## src/rtl/spi_arbiter_pkg.sv

```systemverilog
`default_nettype none
// ============================================================================
// Module      : spi_pkg
// Description : Shared command codes, FSM state type and a sizing helper
//               for the spi_arbiter code slice.
// Revision    : 1.0 - initial release
// ============================================================================
package spi_pkg;

  // Command codes understood by spi_controller
  localparam logic [1:0] CMD_SELECT   = 2'b00;
  localparam logic [1:0] CMD_DESELECT = 2'b01;
  localparam logic [1:0] CMD_TRANSFER = 2'b10;

  // Largest supported client count
  localparam int MAX_CLIENTS = 4;

  // Arbiter sequencing states
  typedef enum logic [2:0] {
    ST_IDLE       = 3'd0,
    ST_SEL_WAIT   = 3'd1,
    ST_GRANTED    = 3'd2,
    ST_XFER_WAIT  = 3'd3,
    ST_DESEL_WAIT = 3'd4
  } spi_arb_state_t;

  // Width of the round-robin pointer for a given client count (2..4)
  function automatic int ptr_width(input int num_clients);
    return (num_clients > 2) ? 2 : 1;
  endfunction

endpackage : spi_pkg
`default_nettype wire

```

## src/rtl/spi_arbiter_rr_pick.sv

```systemverilog
`default_nettype none
// ============================================================================
// Module      : rr_pick
// Description : Combinational winner selection. With SPI_ARB_RR_EN defined
//               the search starts at ptr_i and wraps; otherwise it is a
//               plain priority encoder where the lowest index wins.
//               Configuration macro: SPI_ARB_RR_EN
// Revision    : 1.0 - initial release
// ============================================================================
module rr_pick
  import spi_pkg::*;
#(
  parameter int NUM_CLIENTS = 2,
  parameter int PTR_W       = 1
) (
  input  logic [NUM_CLIENTS-1:0] req_i,
  input  logic [PTR_W-1:0]       ptr_i,
  output logic [NUM_CLIENTS-1:0] win_o
);

`ifdef SPI_ARB_RR_EN
  logic [NUM_CLIENTS-1:0] w_mask;
  logic [NUM_CLIENTS-1:0] w_hi;
  logic [NUM_CLIENTS-1:0] w_sel;

  // Mark every client at or above the pointer as eligible for the first pass
  always_comb begin
    w_mask = '0;
    for (int i = 0; i < NUM_CLIENTS; i++) begin
      w_mask[i] = (PTR_W'(i) >= ptr_i);
    end
  end

  // Requests at/after the pointer win; if none, wrap to the low end
  assign w_hi  = req_i & w_mask;
  assign w_sel = (|w_hi) ? w_hi : req_i;
  assign win_o = w_sel & (~w_sel + NUM_CLIENTS'(1));
`else
  logic w_unused_ptr;

  // Fixed priority: isolate the lowest set request bit
  assign win_o        = req_i & (~req_i + NUM_CLIENTS'(1));
  assign w_unused_ptr = ^ptr_i;
`endif

endmodule : rr_pick
`default_nettype wire

```

## src/rtl/spi_arbiter.sv

```systemverilog
`default_nettype none
// ============================================================================
// Module      : spi_arbiter
// Description : Shares one spi_controller between NUM_CLIENTS requesters.
//               A granted client gets SELECT, one TRANSFER per offered byte
//               and DESELECT once it drops its request. All outputs are
//               registered.
//               Configuration macro: SPI_ARB_RR_EN (round-robin when defined,
//               fixed lowest-index priority otherwise)
// Revision    : 1.0 - initial release
// ============================================================================
module spi_arbiter
  import spi_pkg::*;
#(
  parameter int NUM_CLIENTS = 2
) (
  input  logic                     clk,
  input  logic                     rst,
  input  logic [NUM_CLIENTS-1:0]   req_i,
  output logic [NUM_CLIENTS-1:0]   gnt_o,
  input  logic [NUM_CLIENTS-1:0]   tx_valid_i,
  input  logic [8*NUM_CLIENTS-1:0] tx_data_i,
  output logic [NUM_CLIENTS-1:0]   tx_ready_o,
  output logic                     busy_o,
  output logic [1:0]               spi_cmd_o,
  output logic                     spi_start_o,
  output logic [7:0]               spi_data_o,
  input  logic                     spi_ready_i
);

  localparam int PTR_W = ptr_width(NUM_CLIENTS);

  // Registered state and outputs
  spi_arb_state_t         state_q;
  logic [NUM_CLIENTS-1:0] gnt_q;
  logic [NUM_CLIENTS-1:0] tx_ready_q;
  logic                   busy_q;
  logic                   spi_start_q;
  logic [1:0]             spi_cmd_q;
  logic [7:0]             spi_data_q;
  // Set on every command issue: the controller's ready is stale for one cycle
  logic                   skip_q;

  // Combinational helpers
  logic [7:0]             w_data_arr [NUM_CLIENTS];
  logic [NUM_CLIENTS-1:0] w_win;
  logic [PTR_W-1:0]       w_ptr;
  logic                   w_g_valid;
  logic                   w_g_req;
  logic [7:0]             w_g_data;
  logic                   w_arb_fire;

  // Unpack the per-client byte lanes
  for (genvar gi = 0; gi < NUM_CLIENTS; gi++) begin : g_slice
    assign w_data_arr[gi] = tx_data_i[8*gi +: 8];
  end

  // Only the granted client's handshake inputs are observed
  assign w_g_valid  = |(tx_valid_i & gnt_q);
  assign w_g_req    = |(req_i & gnt_q);
  assign w_arb_fire = (state_q == ST_IDLE) && (|req_i);

  // Select the granted client's byte (grant is one-hot or zero)
  always_comb begin
    w_g_data = '0;
    for (int i = 0; i < NUM_CLIENTS; i++) begin
      if (gnt_q[i]) begin
        w_g_data = w_g_data | w_data_arr[i];
      end
    end
  end

  rr_pick #(
    .NUM_CLIENTS (NUM_CLIENTS),
    .PTR_W       (PTR_W)
  ) u_pick (
    .req_i (req_i),
    .ptr_i (w_ptr),
    .win_o (w_win)
  );

`ifdef SPI_ARB_RR_EN
  logic [PTR_W-1:0] ptr_q;
  logic [PTR_W-1:0] ptr_d;

  // Next search start is the client after the one being granted now
  always_comb begin
    ptr_d = ptr_q;
    if (w_arb_fire) begin
      for (int i = 0; i < NUM_CLIENTS; i++) begin
        if (w_win[i]) begin
          ptr_d = (i == NUM_CLIENTS - 1) ? '0 : PTR_W'(i + 1);
        end
      end
    end
  end

  // Round-robin pointer register, advanced on each grant
  always_ff @(posedge clk or posedge rst) begin
    if (rst) begin
      ptr_q <= '0;
    end else begin
      ptr_q <= ptr_d;
    end
  end

  assign w_ptr = ptr_q;
`else
  assign w_ptr = '0;
`endif

  // Arbitration and command sequencing FSM with registered outputs
  always_ff @(posedge clk or posedge rst) begin
    if (rst) begin
      state_q     <= ST_IDLE;
      gnt_q       <= '0;
      tx_ready_q  <= '0;
      busy_q      <= 1'b0;
      spi_start_q <= 1'b0;
      spi_cmd_q   <= CMD_SELECT;
      spi_data_q  <= '0;
      skip_q      <= 1'b0;
    end else begin
      // Strobes are single-cycle unless re-armed below
      spi_start_q <= 1'b0;
      tx_ready_q  <= '0;

      case (state_q)
        ST_IDLE: begin
          if (|req_i) begin
            gnt_q       <= w_win;
            busy_q      <= 1'b1;
            spi_start_q <= 1'b1;
            spi_cmd_q   <= CMD_SELECT;
            skip_q      <= 1'b1;
            state_q     <= ST_SEL_WAIT;
          end
        end

        ST_SEL_WAIT, ST_XFER_WAIT: begin
          if (skip_q) begin
            skip_q <= 1'b0;
          end else if (spi_ready_i) begin
            state_q <= ST_GRANTED;
          end
        end

        ST_GRANTED: begin
          // A pending byte takes precedence over a release in the same cycle
          if (w_g_valid) begin
            spi_data_q  <= w_g_data;
            tx_ready_q  <= gnt_q;
            spi_start_q <= 1'b1;
            spi_cmd_q   <= CMD_TRANSFER;
            skip_q      <= 1'b1;
            state_q     <= ST_XFER_WAIT;
          end else if (!w_g_req) begin
            spi_start_q <= 1'b1;
            spi_cmd_q   <= CMD_DESELECT;
            skip_q      <= 1'b1;
            state_q     <= ST_DESEL_WAIT;
          end
        end

        ST_DESEL_WAIT: begin
          if (skip_q) begin
            skip_q <= 1'b0;
          end else if (spi_ready_i) begin
            gnt_q   <= '0;
            busy_q  <= 1'b0;
            state_q <= ST_IDLE;
          end
        end

        default: begin
          gnt_q   <= '0;
          busy_q  <= 1'b0;
          skip_q  <= 1'b0;
          state_q <= ST_IDLE;
        end
      endcase
    end
  end

  assign gnt_o       = gnt_q;
  assign tx_ready_o  = tx_ready_q;
  assign busy_o      = busy_q;
  assign spi_cmd_o   = spi_cmd_q;
  assign spi_start_o = spi_start_q;
  assign spi_data_o  = spi_data_q;

endmodule : spi_arbiter
`default_nettype wire

```

## config.mk

```make
export PLATFORM = asap7
export DESIGN_NAME = spi_arbiter
export DESIGN_NICKNAME = d
export VERILOG_FILES = /design/src/rtl/spi_arbiter_pkg.sv /design/src/rtl/spi_arbiter_rr_pick.sv /design/src/rtl/spi_arbiter.sv
export SDC_FILE = /design/constraint.sdc
export NUM_CORES = 1
export LEC_CHECK = 0
export ABC_CLOCK_PERIOD_IN_PS = 333
export BUFFER_PORTS_ARGS = -buffer_cell BUFx2_ASAP7_75t_R
export CAP_MARGIN = 10
export CELL_PAD_IN_SITES_DETAIL_PLACEMENT = 0
export CELL_PAD_IN_SITES_GLOBAL_PLACEMENT = 2
export CORE_MARGIN = 0.5
export CORE_UTILIZATION = 34
export CORNER = TC
export CTS_BUF_LIST = BUFx4_ASAP7_75t_R
export DETAILED_ROUTE_END_ITERATION = 10
export PLACE_DENSITY_LB_ADDON = 0.08
export SKIP_LAST_GASP = 1
export SYNTH_ARGS = -nofsm -noshare
export SYNTH_HDL_FRONTEND = slang
export SYNTH_SLANG_ARGS = --single-unit
export TNS_END_PERCENT = 100
```

## constraint.sdc

```tcl
# times in ps, capacitances in fF
create_clock -name clk -period 333 [get_ports clk]
set_clock_uncertainty 5 [all_clocks]
set_input_delay 33.3 -clock clk [delete_from_list [all_inputs] [get_ports clk]]
set_output_delay 33.3 -clock clk [all_outputs]
set_load 2 [all_outputs]
```

# Word-level counts from Yosys, hierarchy flattened
# Index checks and enable logic that the tools add are counted.
dict set report op_classes {
  n_addsub 1
  mul 0
  div 0
  order_cmp 0
  eq_ne 10
  shift 0
  n_mux 31
  bitwise 6
  reduce_logical 12
}
# cell count
set op_table {}
lappend op_table {{$mux W3} 7}
lappend op_table {{$mux W2} 8}
lappend op_table {{$mux W8} 2}
lappend op_table {{$pmux W3 S4} 1}
lappend op_table {{$mux W1} 8}
lappend op_table {{$ne A2 B2 Y1 const B} 4}
lappend op_table {{$or A8 B8 Y8} 1}
lappend op_table {{$reduce_or A2 Y1} 4}
lappend op_table {{$and A2 B2 Y2} 3}
lappend op_table {{$eq A3 B2 Y1 const B} 2}
lappend op_table {{$pmux W2 S3} 1}
lappend op_table {{$reduce_and A6 Y1} 1}
lappend op_table {{$pmux W1 S2} 2}
lappend op_table {{$pmux W2 S2} 1}
lappend op_table {{$reduce_and A2 Y1} 2}
lappend op_table {{$reduce_and A4 Y1} 1}
lappend op_table {{$eq A3 B1 Y1 const B} 1}
lappend op_table {{$eq A3 B3 Y1 const B} 1}
lappend op_table {{$logic_not A3 Y1} 1}
lappend op_table {{$ne A3 B3 Y1 const B} 1}
lappend op_table {{$pmux W1 S3} 1}
lappend op_table {{$reduce_and A3 Y1} 1}
lappend op_table {{$reduce_or A3 Y1} 1}
lappend op_table {{$add A2 B1 Y2 const B} 1}
lappend op_table {{other kinds (4)} 4}
dict set report word_totals {
  regBits 20
  latchBits 0
  mem_bits_rw 0
  romBits 0
  wordCells 68
  mem_count 0
}

# Depth between registers and ports, before layout
# Gate-level depths: netlist of the first run.
dict set report depth {
  depth_word 5
  mapped_depth 6
  mapped_depth_nobuf 5
}

# Cells and area by module
# Synthesis of the first run repeated with hierarchy kept, for this count alone.
dict set report unflattened {
  cells_unflattened 102
  area_unflattened_um2 14.915
}
# mod n_inst cells_each area_each_um2 seq_area_each_um2
set modules_own_cells {}
lappend modules_own_cells {spi_arbiter 1 99 14.638 7.582}
lappend modules_own_cells {rr_pick 1 3 0.277 0.000}

# Worst setup path before layout of the first run
# No wires, ideal clock.
dict set report synth_timing {
  path_kind {register -> register}
  startpoint {register state_q[1]}
  endpoint {register state_q[1]}
  t_arrival_ps 216.5
  t_required_ps 307.5
  setup_slack_ps 91.0
  path_stages_with_launch 6
  n_path_buf 0
  synth_period_minus_slack_ps 242.0
  path_cell_list {DFFASRHQNx1 -> AND3x4 -> AND3x1 -> AO31x2 -> OR3x1 -> AND3x1}
}
dict set report synth_via {
  elab_chain_len 4
  elab_cells_between_ends 14
  classes_between {eq/ne: 10; mux: 1; reduce/logical: 3}
}
# element line
set synth_rtl {}
lappend synth_rtl {{start: declaration} spi_arbiter.sv:34} ;# spi_arb_state_t state_q;
lappend synth_rtl {{start signal: assignment} spi_arbiter.sv:115} ;# state_q <= ST_IDLE;
lappend synth_rtl {{start signal: assignment} spi_arbiter.sv:136} ;# state_q <= ST_SEL_WAIT;
lappend synth_rtl {{start signal: assignment} spi_arbiter.sv:144} ;# state_q <= ST_GRANTED;
lappend synth_rtl {{$eq A3 B1 Y1 or $eq A3 B2 Y1 (tied branches)} spi_arbiter.sv:128} ;# case (state_q)
lappend synth_rtl {{$reduce_or A2 Y1} spi_arbiter.sv:128}
lappend synth_rtl {{$ne A2 B2 Y1 (no source line)} n/a}
lappend synth_rtl {{$reduce_and A6 Y1 (no source line)} n/a}
# Parallel ways exist; a longest one is shown, timed or not.
# A chain may end at the register's enable or synchronous reset.

# Worst setup path in the final report of the first run
dict set report layout_timing {
  startpoint {register state_q[2]}
  endpoint {register spi_data_q[4], in the netlist spi_data_o[4]}
}
dict set report layout_via {
  elab_chain_len 2
}
# element line
set layout_rtl {}
lappend layout_rtl {{$eq A3 B2 Y1} spi_arbiter.sv:128}
lappend layout_rtl {{$reduce_and A2 Y1 (no source line)} n/a}
lappend layout_rtl {{end signal: assignment} spi_arbiter.sv:151} ;# spi_data_q <= w_g_data;
lappend layout_rtl {{end: declaration} spi_arbiter.sv:40} ;# logic [7:0] spi_data_q;
# Every way passes these cells.

==> impl_metrics.csv, run 1 <==
group,metric,value,unit
run_status,status,"completed",
sta,hold_viol_final,0,
critical_path,critPathMaxStageDelay,90,ps
synthesis,ys_top_cells_by_area,"DFFASRHQNx1, AO221x1, OA21x2",
place,io_buffers,38,
power,leakagePower,0.0122,uW
power,ir_drop,2510,uV
grt,grt_pass1_wl,458,microns
job,cap_viol_max_count,0,
critical_path,cp_max_fo,9,
sta,period_needed,273,ps
drt,first_pass_iters,4,
sta,tns,0,ps
critical_path,worstSetupPathType,"reg -> reg",
cells_and_area,area_growth,35.5,%
cells_and_area,final_cells,205,
drt,wl_per_cell,1.39,microns
drt,drt_wl_total,285,microns
drt,detailroute.via_count,1124,
drt,drc_errors,0,
floorplanning,fp.dieH,7.60,microns
min_path,min_path_cells,3,
clock_tree,cts_buffers,3,
critical_path,worstPathRequired,363,ps
critical_path,cp_data_arrival_time,303,ps
grt,m2_usage,13.8,%
clock_tree,clk_latency,51,ps
critical_path,path_buf_inv,0,
floorplanning,start_util,35.0,%
critical_path,reg2reg_to,"spi_data_o[4]",
synthesis,synth_area_per_cell,0.153,sq um
critical_path,critPathSlowestCell,"DFFASRHQNx1",
place,placedCellCount,201,
sta,worst_slack,60.1,ps
sta,worst_pin_slew,170,ps
sta,finalCritPeriodShare,81.9,%
clock_tree,cts_num_sinks,20,
grt,groute.usage.overall,6.46,%
sta,fmax,3660,MHz
synthesis,synth.most_common_cell,"INVx1",
synthesis,synth_top_area_share,51.2,%
place,dp_hpwl,223,microns
clock_tree,cts_tree,"done",
min_path,hold_path_class,"in -> reg",
clock_tree,htreeDepth,1,
grt,m4_usage,1.82,%
floorplanning,dieArea,57.8,sq um
critical_path,r2r-start,"state_q[2]",
clock_tree,clockBufferDepth,2,
synthesis,synth_common_cells,"INVx1, DFFASRHQNx1, OA21x2",
drt,vias_per_cell,5.48,
drt,ant_nets,0,
synthesis,seq_area_frac_synth,51.2,%
critical_path,cp_top_family,"simple AND/OR/NAND/NOR gates",
critical_path,worstPathCellList,"NAND2x2 -> NOR2x1 -> NAND2x1 -> AO221x1 -> OA21x2",
place,gp_congestion,0.481,
synthesis,synth-main-ff-cell,"DFFASRHQNx1",
critical_path,endpoint_kind,"register",
cells_and_area,antenna_cells,0,
clock_tree,hold_buffers,1,
grt,grt_max_degree,21,
clock_tree,cts_root_buffer,"BUFx4",
grt,gr-usage-m3,12.8,%
sta,maxSlewViolCount,0,
synthesis,ys_warn_count,1,
clock_tree,clk_pin_slew_worst_paths,21,ps
clock_tree,ctsResizeCount,0,
floorplanning,coreArea,42.3,sq um
grt,grt_pass1_vias,1108,
floorplanning,chipWidth,7.60,microns
synthesis,synthesis.area,14.8,sq um
synthesis,synthDistinctLibCells,25,
min_path,min_to,"gnt_o[1]",
cells_and_area,drive_gt1_share,40.1,%
critical_path,rr_worst_depth,5,
sta,setup_viol,0,
cells_and_area,final_nets,182,
drt,drt_iter0_markers,53,
sta,slew_headroom,46.7,%
place,place_ws,66.1,ps
grt,top_usage_layer,"M2",
synthesis,ys_async_sr_fraction,100,%
min_path,hold_start,"req_i[0]",
critical_path,r2r_slack,60,ps
floorplanning,pin_count,39,
sta,rsz0062_at_grt,"no",
synthesis,syn_inst,97,
grt,grt-ovfl-total,0,
synthesis,ys_ff_latch,20,
clock_tree,cts_setup_buffers,0,
critical_path,start_kind,"register",
floorplanning,rows,24,
critical_path,cp.depth,5,
synthesis,yosys.area.top_type,"DFFASRHQNx1",
power,cellPowerDensity,19100,nW/um^2
-- sequential cells by signal (all words and copies together), names as in the netlist --
register	flops
busy_o	1
state_q	3
gnt_o	2
tx_ready_o	2
spi_cmd_o	2
spi_start_o	1
spi_data_o	8
skip_q	1
-- layout make-up --
class | count | area (sq um)
clock buffers | 3 | 0.306
fillers | 248 | 22.3
inverters | 21 | 0.919
multi-input cells | 52 | 5.98
flip-flops and latches | 20 | 7.58
well taps | 48 | 1.40
tie cells | 20 | 0.875
repair buffers | 41 | 3.02
-- power breakdown --
| part | internal (uW) | switching, uW | total [uW] |
|---|---|---|---|
| registers | 116 | 20.3 | 136 |
| logic | 103 | 108 | 211 |
| clock network | 16.5 | 20.7 | 37.2 |
-- cells by family (layout without fill, tap and decap cells) --
group	after synthesis	in the layout	share of synthesized area (%)
AOI/OAI and AO/OA	32	32	26.7
buffers and inverters	24	65	8.17
other	1	20	0.295
DFF	20	20	51.2
and+or+nand+nor	20	20	13.7
-- cells in the final DEF (no fill, tap or decap) --
| cell | instances |
|---|---|
| OR4x2 | 1 |
| OAI21x1 | 4 |
| AO21x1 | 2 |
| AO221x1 | 8 |
| DFFASRHQNx1 | 20 |
| AND3x4 | 1 |
| INVx1 | 21 |
| BUFx2 | 39 |
| AOI22x1 | 2 |
| OR4x1 | 1 |
| OA211x2 | 1 |
| NOR2x2 | 1 |
| AO31x2 | 1 |
| OA21x2 | 10 |
| NOR2x1 | 2 |
| AND2x2 | 2 |
| BUFx3 | 2 |
| NAND2x2 | 1 |
| AO32x1 | 1 |
| AO21x2 | 1 |
| NAND2x1 | 5 |
| OR3x1 | 1 |
| BUFx4 | 3 |
| TIEHIx1 | 20 |
| AND3x1 | 5 |
| AO22x1 | 2 |
-- through the flow --
stage / power (uW) / cell area [sq um] / hold WS [ps] / util [%]
2_1_floorplan: 305 / 15.6 / 24.9 / -
3_3_place_gp: 348 / 19.7 / 47.4 / 46.5
3_5_place_dp: 350 / 19.7 / 47.5 / 46.5
4_1_cts: 387 / 20.1 / 4.29 / 47.4
5_1_grt: 399 / 20.1 / 4.54 / 47.4
6_report: 384 / 20.1 / 4.79 / 47.4
-- worst min-delay path, delay by kind of cell --
kind	cells	cell delay [ps]
compound gates	1	9
buf+inv	2	33
-- metal layers --
layer  share of wire (%)  wire length (microns)
M2                    38                    107
M3                    46                    132
M4                   8.8                     25
M5                   6.3                     18
M6                     0                      0
M7                     0                      0
-- worst max-delay path by stage --
stage / slack (ps) / from / endpoint
6_report: 60 / state_q[2] / spi_data_o[4]
5_1_grt: 51 / state_q[2] / spi_data_o[2]
4_1_cts: 61 / state_q[2] / spi_data_o[2]
3_5_place_dp: 66 / state_q[2] / spi_data_o[2]
3_3_place_gp: 68 / state_q[2] / spi_data_o[4]
2_1_floorplan: 91 / state_q[1] / state_q[1]
Note: power is estimated with default switching activity, not from simulation.
==> run 2, diff against run 1 <==
--- a/config.mk
+++ b/config.mk
@@ -5,13 +5,13 @@
 export SDC_FILE = /design/constraint.sdc
 export NUM_CORES = 1
 export LEC_CHECK = 0
-export ABC_CLOCK_PERIOD_IN_PS = 333
+export ABC_CLOCK_PERIOD_IN_PS = 234
 export BUFFER_PORTS_ARGS = -buffer_cell BUFx2_ASAP7_75t_R
 export CAP_MARGIN = 10
 export CELL_PAD_IN_SITES_DETAIL_PLACEMENT = 0
 export CELL_PAD_IN_SITES_GLOBAL_PLACEMENT = 2
 export CORE_MARGIN = 0.5
-export CORE_UTILIZATION = 34
+export CORE_UTILIZATION = 30
 export CORNER = TC
 export CTS_BUF_LIST = BUFx4_ASAP7_75t_R
 export DETAILED_ROUTE_END_ITERATION = 10
==> constraint.sdc (replaced) <==
# times in ps, capacitances in fF
create_clock -name clk -period 234 [get_ports clk]
set_clock_uncertainty 5 [all_clocks]
set_input_delay 23.4 -clock clk [delete_from_list [all_inputs] [get_ports clk]]
set_output_delay 23.4 -clock clk [all_outputs]
set_load 2 [all_outputs]
==> run 2 against run 1 <==
Compared with the run above:
- the run now ends with setup timing unresolved
- worst setup slack got worse by 67 ps
- via count increased by 8.9%
- first-iteration DRC count decreased by 32%
- sequential share of layout area decreased by 3.1 points
- sequential power increased by 39%
- total power increased by 59%
- fmax increased by 13%
- utilization decreased by 0.87 points
==> impl_metrics.csv, run 2 (same netlist as run 1, synthesis figures left out) <==
group,metric,value,unit
floorplanning,rows,25,
sta,finalCritPeriodShare,103,%
power,cellPowerDensity,28000,nW/um^2
clock_tree,clk_pin_slew_worst_paths,23,ps
floorplanning,chipWidth,8.03,microns
cells_and_area,nFillCells,275,
critical_path,cp_max_fo,6,
clock_tree,cts_tree,"done",
floorplanning,start_util,31.5,%
critical_path,critPathSlowestCell,"DFFASRHQNx1",
sta,slew_headroom,44.8,%
run_status,status,"finished, violations left",
sta,setup_viol,2,
grt,grt_pass1_wl,511,microns
min_path,hold_path_class,"in -> reg",
sta,fmax,4150,MHz
floorplanning,dieArea,64.4,sq um
cells_and_area,final_common_cell,"BUFx2",
critical_path,worstPathCellList,"AND3x4 -> AND3x1 -> AO31x2 -> OR3x1 -> AND3x1",
cells_and_area,area_growth,47.7,%
grt,grt-ovfl-total,0,
sta,worst_slack,-7.20,ps
drt,wl_per_cell,1.40,microns
cells_and_area,final_cell_mix,"BUFx2, INVx1, DFFASRHQNx1, TIEHIx1, BUFx3",
sta,whs,1.75,ps
drt,drt_wl_total,316,microns
critical_path,critPathMaxStageDelay,76,ps
cells_and_area,antenna_cells,0,
place,io_buffers,38,
critical_path,cpMostUsedCell,"AND3x1",
drt,detailroute.via_count,1224,
sta,hold_viol_final,0,
clock_tree,htreeDepth,1,
run_status,violations,"setup timing",
power,ir_drop,4270,uV
cells_and_area,drive_gt1_share,47.7,%
cells_and_area,design_area,21.9,sq um
place,placed_area,20.9,sq um
place,gp_congestion,0.512,
grt,grt_max_degree,21,
cells_and_area,final_nets,200,
drt,first_pass_iters,4,
power,leakagePower,0.0145,uW
floorplanning,fp.dieH,8.03,microns
critical_path,worstSetupPathType,"reg -> reg",
critical_path,worstPathRequired,267,ps
sta,worst_pin_slew,177,ps
critical_path,cp_data_arrival_time,274,ps
clock_tree,cts_root_buffer,"BUFx4",
cells_and_area,largest_reg_flops,8,
floorplanning,pin_count,39,
drt,drc_errors,0,
floorplanning,coreArea,47.0,sq um
grt,grt_pass1_vias,1153,
job,cap_viol_max_count,0,
drt,ant_nets,0,
sta,rsz0062_at_grt,"yes",
drt,drt_iter0_markers,36,
clock_tree,clk_latency,52,ps
clock_tree,clockBufferDepth,2,
place,dp_hpwl,234,microns
critical_path,endpoint_kind,"register",
grt,groute.usage.overall,6.39,%
drt,vias_per_cell,5.42,
sta,maxSlewViolCount,0,
critical_path,start_kind,"register",
clock_tree,cts_buffers,3,
sta,period_needed,241,ps
sta,tns,-11.3,ps
clock_tree,cts_num_sinks,20,
-- run 2: what timing repair did --
action	4_1_cts	5_1_grt
hold buffers	4	1
setup buffers	0	2
setup endpoints to repair	13	13
pin swaps	3	1
resized for setup	1	1
hold endpoints to repair	3	1
-- run 2: final cells by class --
cell class / count / area, sq um / share of cell area, %
flip-flops and latches: 20 / 7.58 / 34.6
multi-input cells: 52 / 6.15 / 28.1
clock inverters: 1 / 0.0583 / 0.266
well taps: 50 / 1.46 / 6.66
repair buffers: 59 / 4.53 / 20.7
inverters: 21 / 0.919 / 4.20
clock buffers: 3 / 0.306 / 1.40
tie cells: 20 / 0.875 / 4.00
-- run 2: stage by stage --
| stage | utilization [%] | worst slack [ps] | power [uW] | std cells |
|---|---|---|---|---|
| after floorplan | - | -7.09 | 436 | 116 |
| after global placement | 44.4 | -9.54 | 544 | 215 |
| after detailed placement | 44.4 | -9.65 | 546 | 215 |
| after CTS | 45.9 | -9.43 | 605 | 223 |
| after global routing | 46.5 | -13.2 | 637 | 226 |
| final | 46.5 | -7.20 | 612 | 226 |
-- run 2: critical path, delay by kind of cell (launching register included) --
kind	cells	cell delay, ps
AOI/OAI and AO/OA	1	38
and+or+nand+nor	4	107
DFF	1	76
-- run 2: routing by layer --
layer	up-vias	wire (microns)	global-route usage [%]
M3	67	137	11.1
M4	27	22	2.02
M2	660	134	14.8
M1	470	-	-
M7	-	0	0
M6	0	0	0
M5	0	22	3.64
-- run 2: worst paths after layout --
check / from / to / slack, ps / cells past startpoint
min: tx_data_i[10] / spi_data_o[2] / 2 / 3
min in group asynchronous: rst / spi_cmd_o[0] / 5 / 2
max: state_q[2] / state_q[1] / -7 / 5
min reg2reg: spi_cmd_o[1] / spi_cmd_o[1] / 50 / 1
max in group asynchronous: rst / spi_data_o[1] / 187 / 2
max reg2reg: state_q[2] / state_q[1] / -7 / 5
-- run 2: where the power goes --
part | switching, uW | internal, uW | leakage, uW
Combinational | 177 | 191 | 0.0106
Clock | 31.9 | 24.4 | 0.000409
Sequential | 23.9 | 165 | 0.00346
Total | 232 | 380 | 0.0145
==> run 3, diff against run 2 <==
--- a/config.mk
+++ b/config.mk
@@ -13,9 +13,9 @@
 export CORE_MARGIN = 0.5
 export CORE_UTILIZATION = 30
 export CORNER = TC
-export CTS_BUF_LIST = BUFx4_ASAP7_75t_R
+export CTS_BUF_LIST = BUFx2_ASAP7_75t_R
 export DETAILED_ROUTE_END_ITERATION = 10
-export PLACE_DENSITY_LB_ADDON = 0.08
+export PLACE_DENSITY = 0.87
 export SKIP_LAST_GASP = 1
 export SYNTH_ARGS = -nofsm -noshare
 export SYNTH_HDL_FRONTEND = slang
==> run 3 against run 2 <==
Compared with the run above:
- the flow still finishes with violations (setup timing)
- count of clock-buffer cells in the layout is the same
- cell count grew 1.3%
- sequential share of layout area shrank 0.14 points
- via count is the same
- largest cell class unchanged
- clock power shrank 17%
- register-to-register slack lost 2 ps
- routed wire length shrank 6.3%
- utilization grew 0.19 points
- global-route usage shrank 0.51 points
- first-iteration DRC count shrank 50%
==> impl_metrics.csv, run 3 (same netlist as run 1, synthesis figures left out) <==
group,metric,value,unit
sta,fmax,4120,MHz
cells_and_area,design_area,22.0,sq um
cells_and_area,nFillCells,273,
critical_path,r2r_slack,-9,ps
floorplanning,start_util,31.5,%
power,leakagePower,0.0146,uW
cells_and_area,area_growth,48.3,%
drt,m2Wirelength,122,microns
cells_and_area,final_nets,203,
critical_path,cp_max_fo,6,
drt,routed-wl-m3,133,microns
drt,wl_per_cell,1.29,microns
floorplanning,dieArea,64.4,sq um
drt,first_pass_iters,2,
drt,top_layer,"M5",
critical_path,endpoint_kind,"register",
floorplanning,chipWidth,8.03,microns
power,ir_drop,4580,uV
sta,hold_viol_final,0,
drt,vias_per_cell,5.34,
min_path,hold_path_class,"in -> reg",
grt,grt_pass1_vias,1162,
clock_tree,cts_num_sinks,20,
drt,ant_nets,0,
floorplanning,rows,25,
critical_path,rr_worst_depth,5,
job,cap_viol_max_count,0,
critical_path,r2r-start,"state_q[2]",
sta,finalCritPeriodShare,104,%
clock_tree,cts_tree,"done",
place,placed_area,20.9,sq um
clock_tree,cts_buffers,3,
sta,worst_pin_slew,167,ps
place,io_buffers,38,
grt,groute.usage.overall,5.88,%
clock_tree,clk_latency,47,ps
clock_tree,clockBufferDepth,2,
grt,grt_pass1_wl,490,microns
sta,setup_viol,10,
power,internal_power,370,uW
drt,drt_iter0_markers,18,
place,dp_hpwl,239,microns
critical_path,crit_end,"state_q[1]",
floorplanning,pin_count,39,
grt,grt-ovfl-total,0,
drt,detailroute.via_count,1224,
cells_and_area,drive_gt1_share,48.0,%
place,gp_congestion,0.515,
critical_path,worstSetupPathType,"reg -> reg",
critical_path,crit_start,"state_q[2]",
critical_path,cp_data_arrival_time,269,ps
floorplanning,fp.dieH,8.03,microns
power,p_switching,230,uW
cells_and_area,final_cell_mix,"BUFx2, INVx1, DFFASRHQNx1, TIEHIx1, BUFx3",
run_status,violations,"setup timing",
power,cellPowerDensity,27300,nW/um^2
power,sequentialPowerShare,31.4,%
sta,tns,-22.9,ps
sta,worst_slack,-8.88,ps
sta,maxSlewViolCount,0,
cells_and_area,final_common_cell,"BUFx2",
clock_tree,clk_pin_slew_worst_paths,35,ps
critical_path,worstPathRequired,260,ps
power,combPwrFrac,60.7,%
sta,rsz0062_at_grt,"yes",
cells_and_area,largest_reg_flops,8,
sta,period_needed,243,ps
drt,drt_wl_total,296,microns
power,power.share.switching,38.3,%
floorplanning,coreArea,47.0,sq um
clock_tree,cts_root_buffer,"BUFx2",
grt,grt_max_degree,21,
cells_and_area,fin_util,46.7,%
cells_and_area,antenna_cells,0,
critical_path,start_kind,"register",
drt,drc_errors,0,
run_status,status,"finished, violations left",
sta,slew_headroom,47.9,%
critical_path,reg2reg_to,"state_q[1]",
power,power_frac_clock,7.8,%
clock_tree,htreeDepth,1,
drt,wl_m4,27,microns
[run 3: cell count changes in the layout (fill, tap and decap cells not counted), sizes merged]
cell and change:
BUF +3
[run 3: final cells by class]
| class | count | area [sq um] | share of cell area, % |
|---|---|---|---|
| clock buffer | 3 | 0.219 | 0.995 |
| sequential | 20 | 7.58 | 34.5 |
| clock inverter | 1 | 0.0729 | 0.332 |
| timing repair buffer | 62 | 4.75 | 21.6 |
| tie | 20 | 0.875 | 3.98 |
| tap | 50 | 1.46 | 6.64 |
| multi-input combinational | 52 | 6.09 | 27.7 |
| inverter | 21 | 0.919 | 4.18 |
[run 3: stage by stage]
| stage | hold WS (ps) | power, uW | cells | worst slack, ps |
|---|---|---|---|---|
| detailed placement | 37.9 | 545 | 215 | -10.6 |
| global placement | 37.8 | 541 | 215 | -4.16 |
| CTS | 0.0566 | 602 | 224 | -8.46 |
| global route | 0.200 | 623 | 229 | -13.2 |
| floorplan | 15.0 | 436 | 116 | -7.09 |
| finish | 0.996 | 600 | 229 | -8.88 |
[run 3: critical path, cell delays in order, from the launching register on]
cell and delay, ps:
DFFASRHQNx1 79, AND3x4 35, AND3x1 25, AO31x2 37
OR3x1 22, AND3x1 24
[run 3: timing repair]
action,CTS,global route
endpoints found under the hold margin,2,5
gates cloned,0,0
hold buffers,3,5
setup buffers,2,0
gates resized for setup,1,0
endpoints found under the setup margin,13,13
pin swaps,5,4
[run 3: power groups by stage]
stage,clock (uW),combinational [uW],sequential [uW]
after floorplan,0,247,189
after global placement,0,348,192
after detailed placement,0,352,193
after CTS,49.1,364,189
after global routing,51.1,381,191
final,47.0,364,188
[run 3: worst min-delay path by stage]
stage	startpoint	endpoint	slack (ps)	cells past startpoint
finish	spi_ready_i	state_q[2]	1	4
global route	tx_data_i[8]	spi_data_o[0]	0.2	3
CTS	spi_ready_i	state_q[2]	0.06	4
detailed placement	req_i[0]	gnt_o[1]	38	2
global placement	req_i[0]	gnt_o[1]	38	2
floorplan	req_i[0]	gnt_o[1]	15	1
[run 3: per-layer routing]
metal,global-route usage [%],vias to the layer above
M7,0,-
M6,0,0
M5,1.79,0
M4,2.46,23
M3,11.3,71
M2,13.2,654
M1,-,476
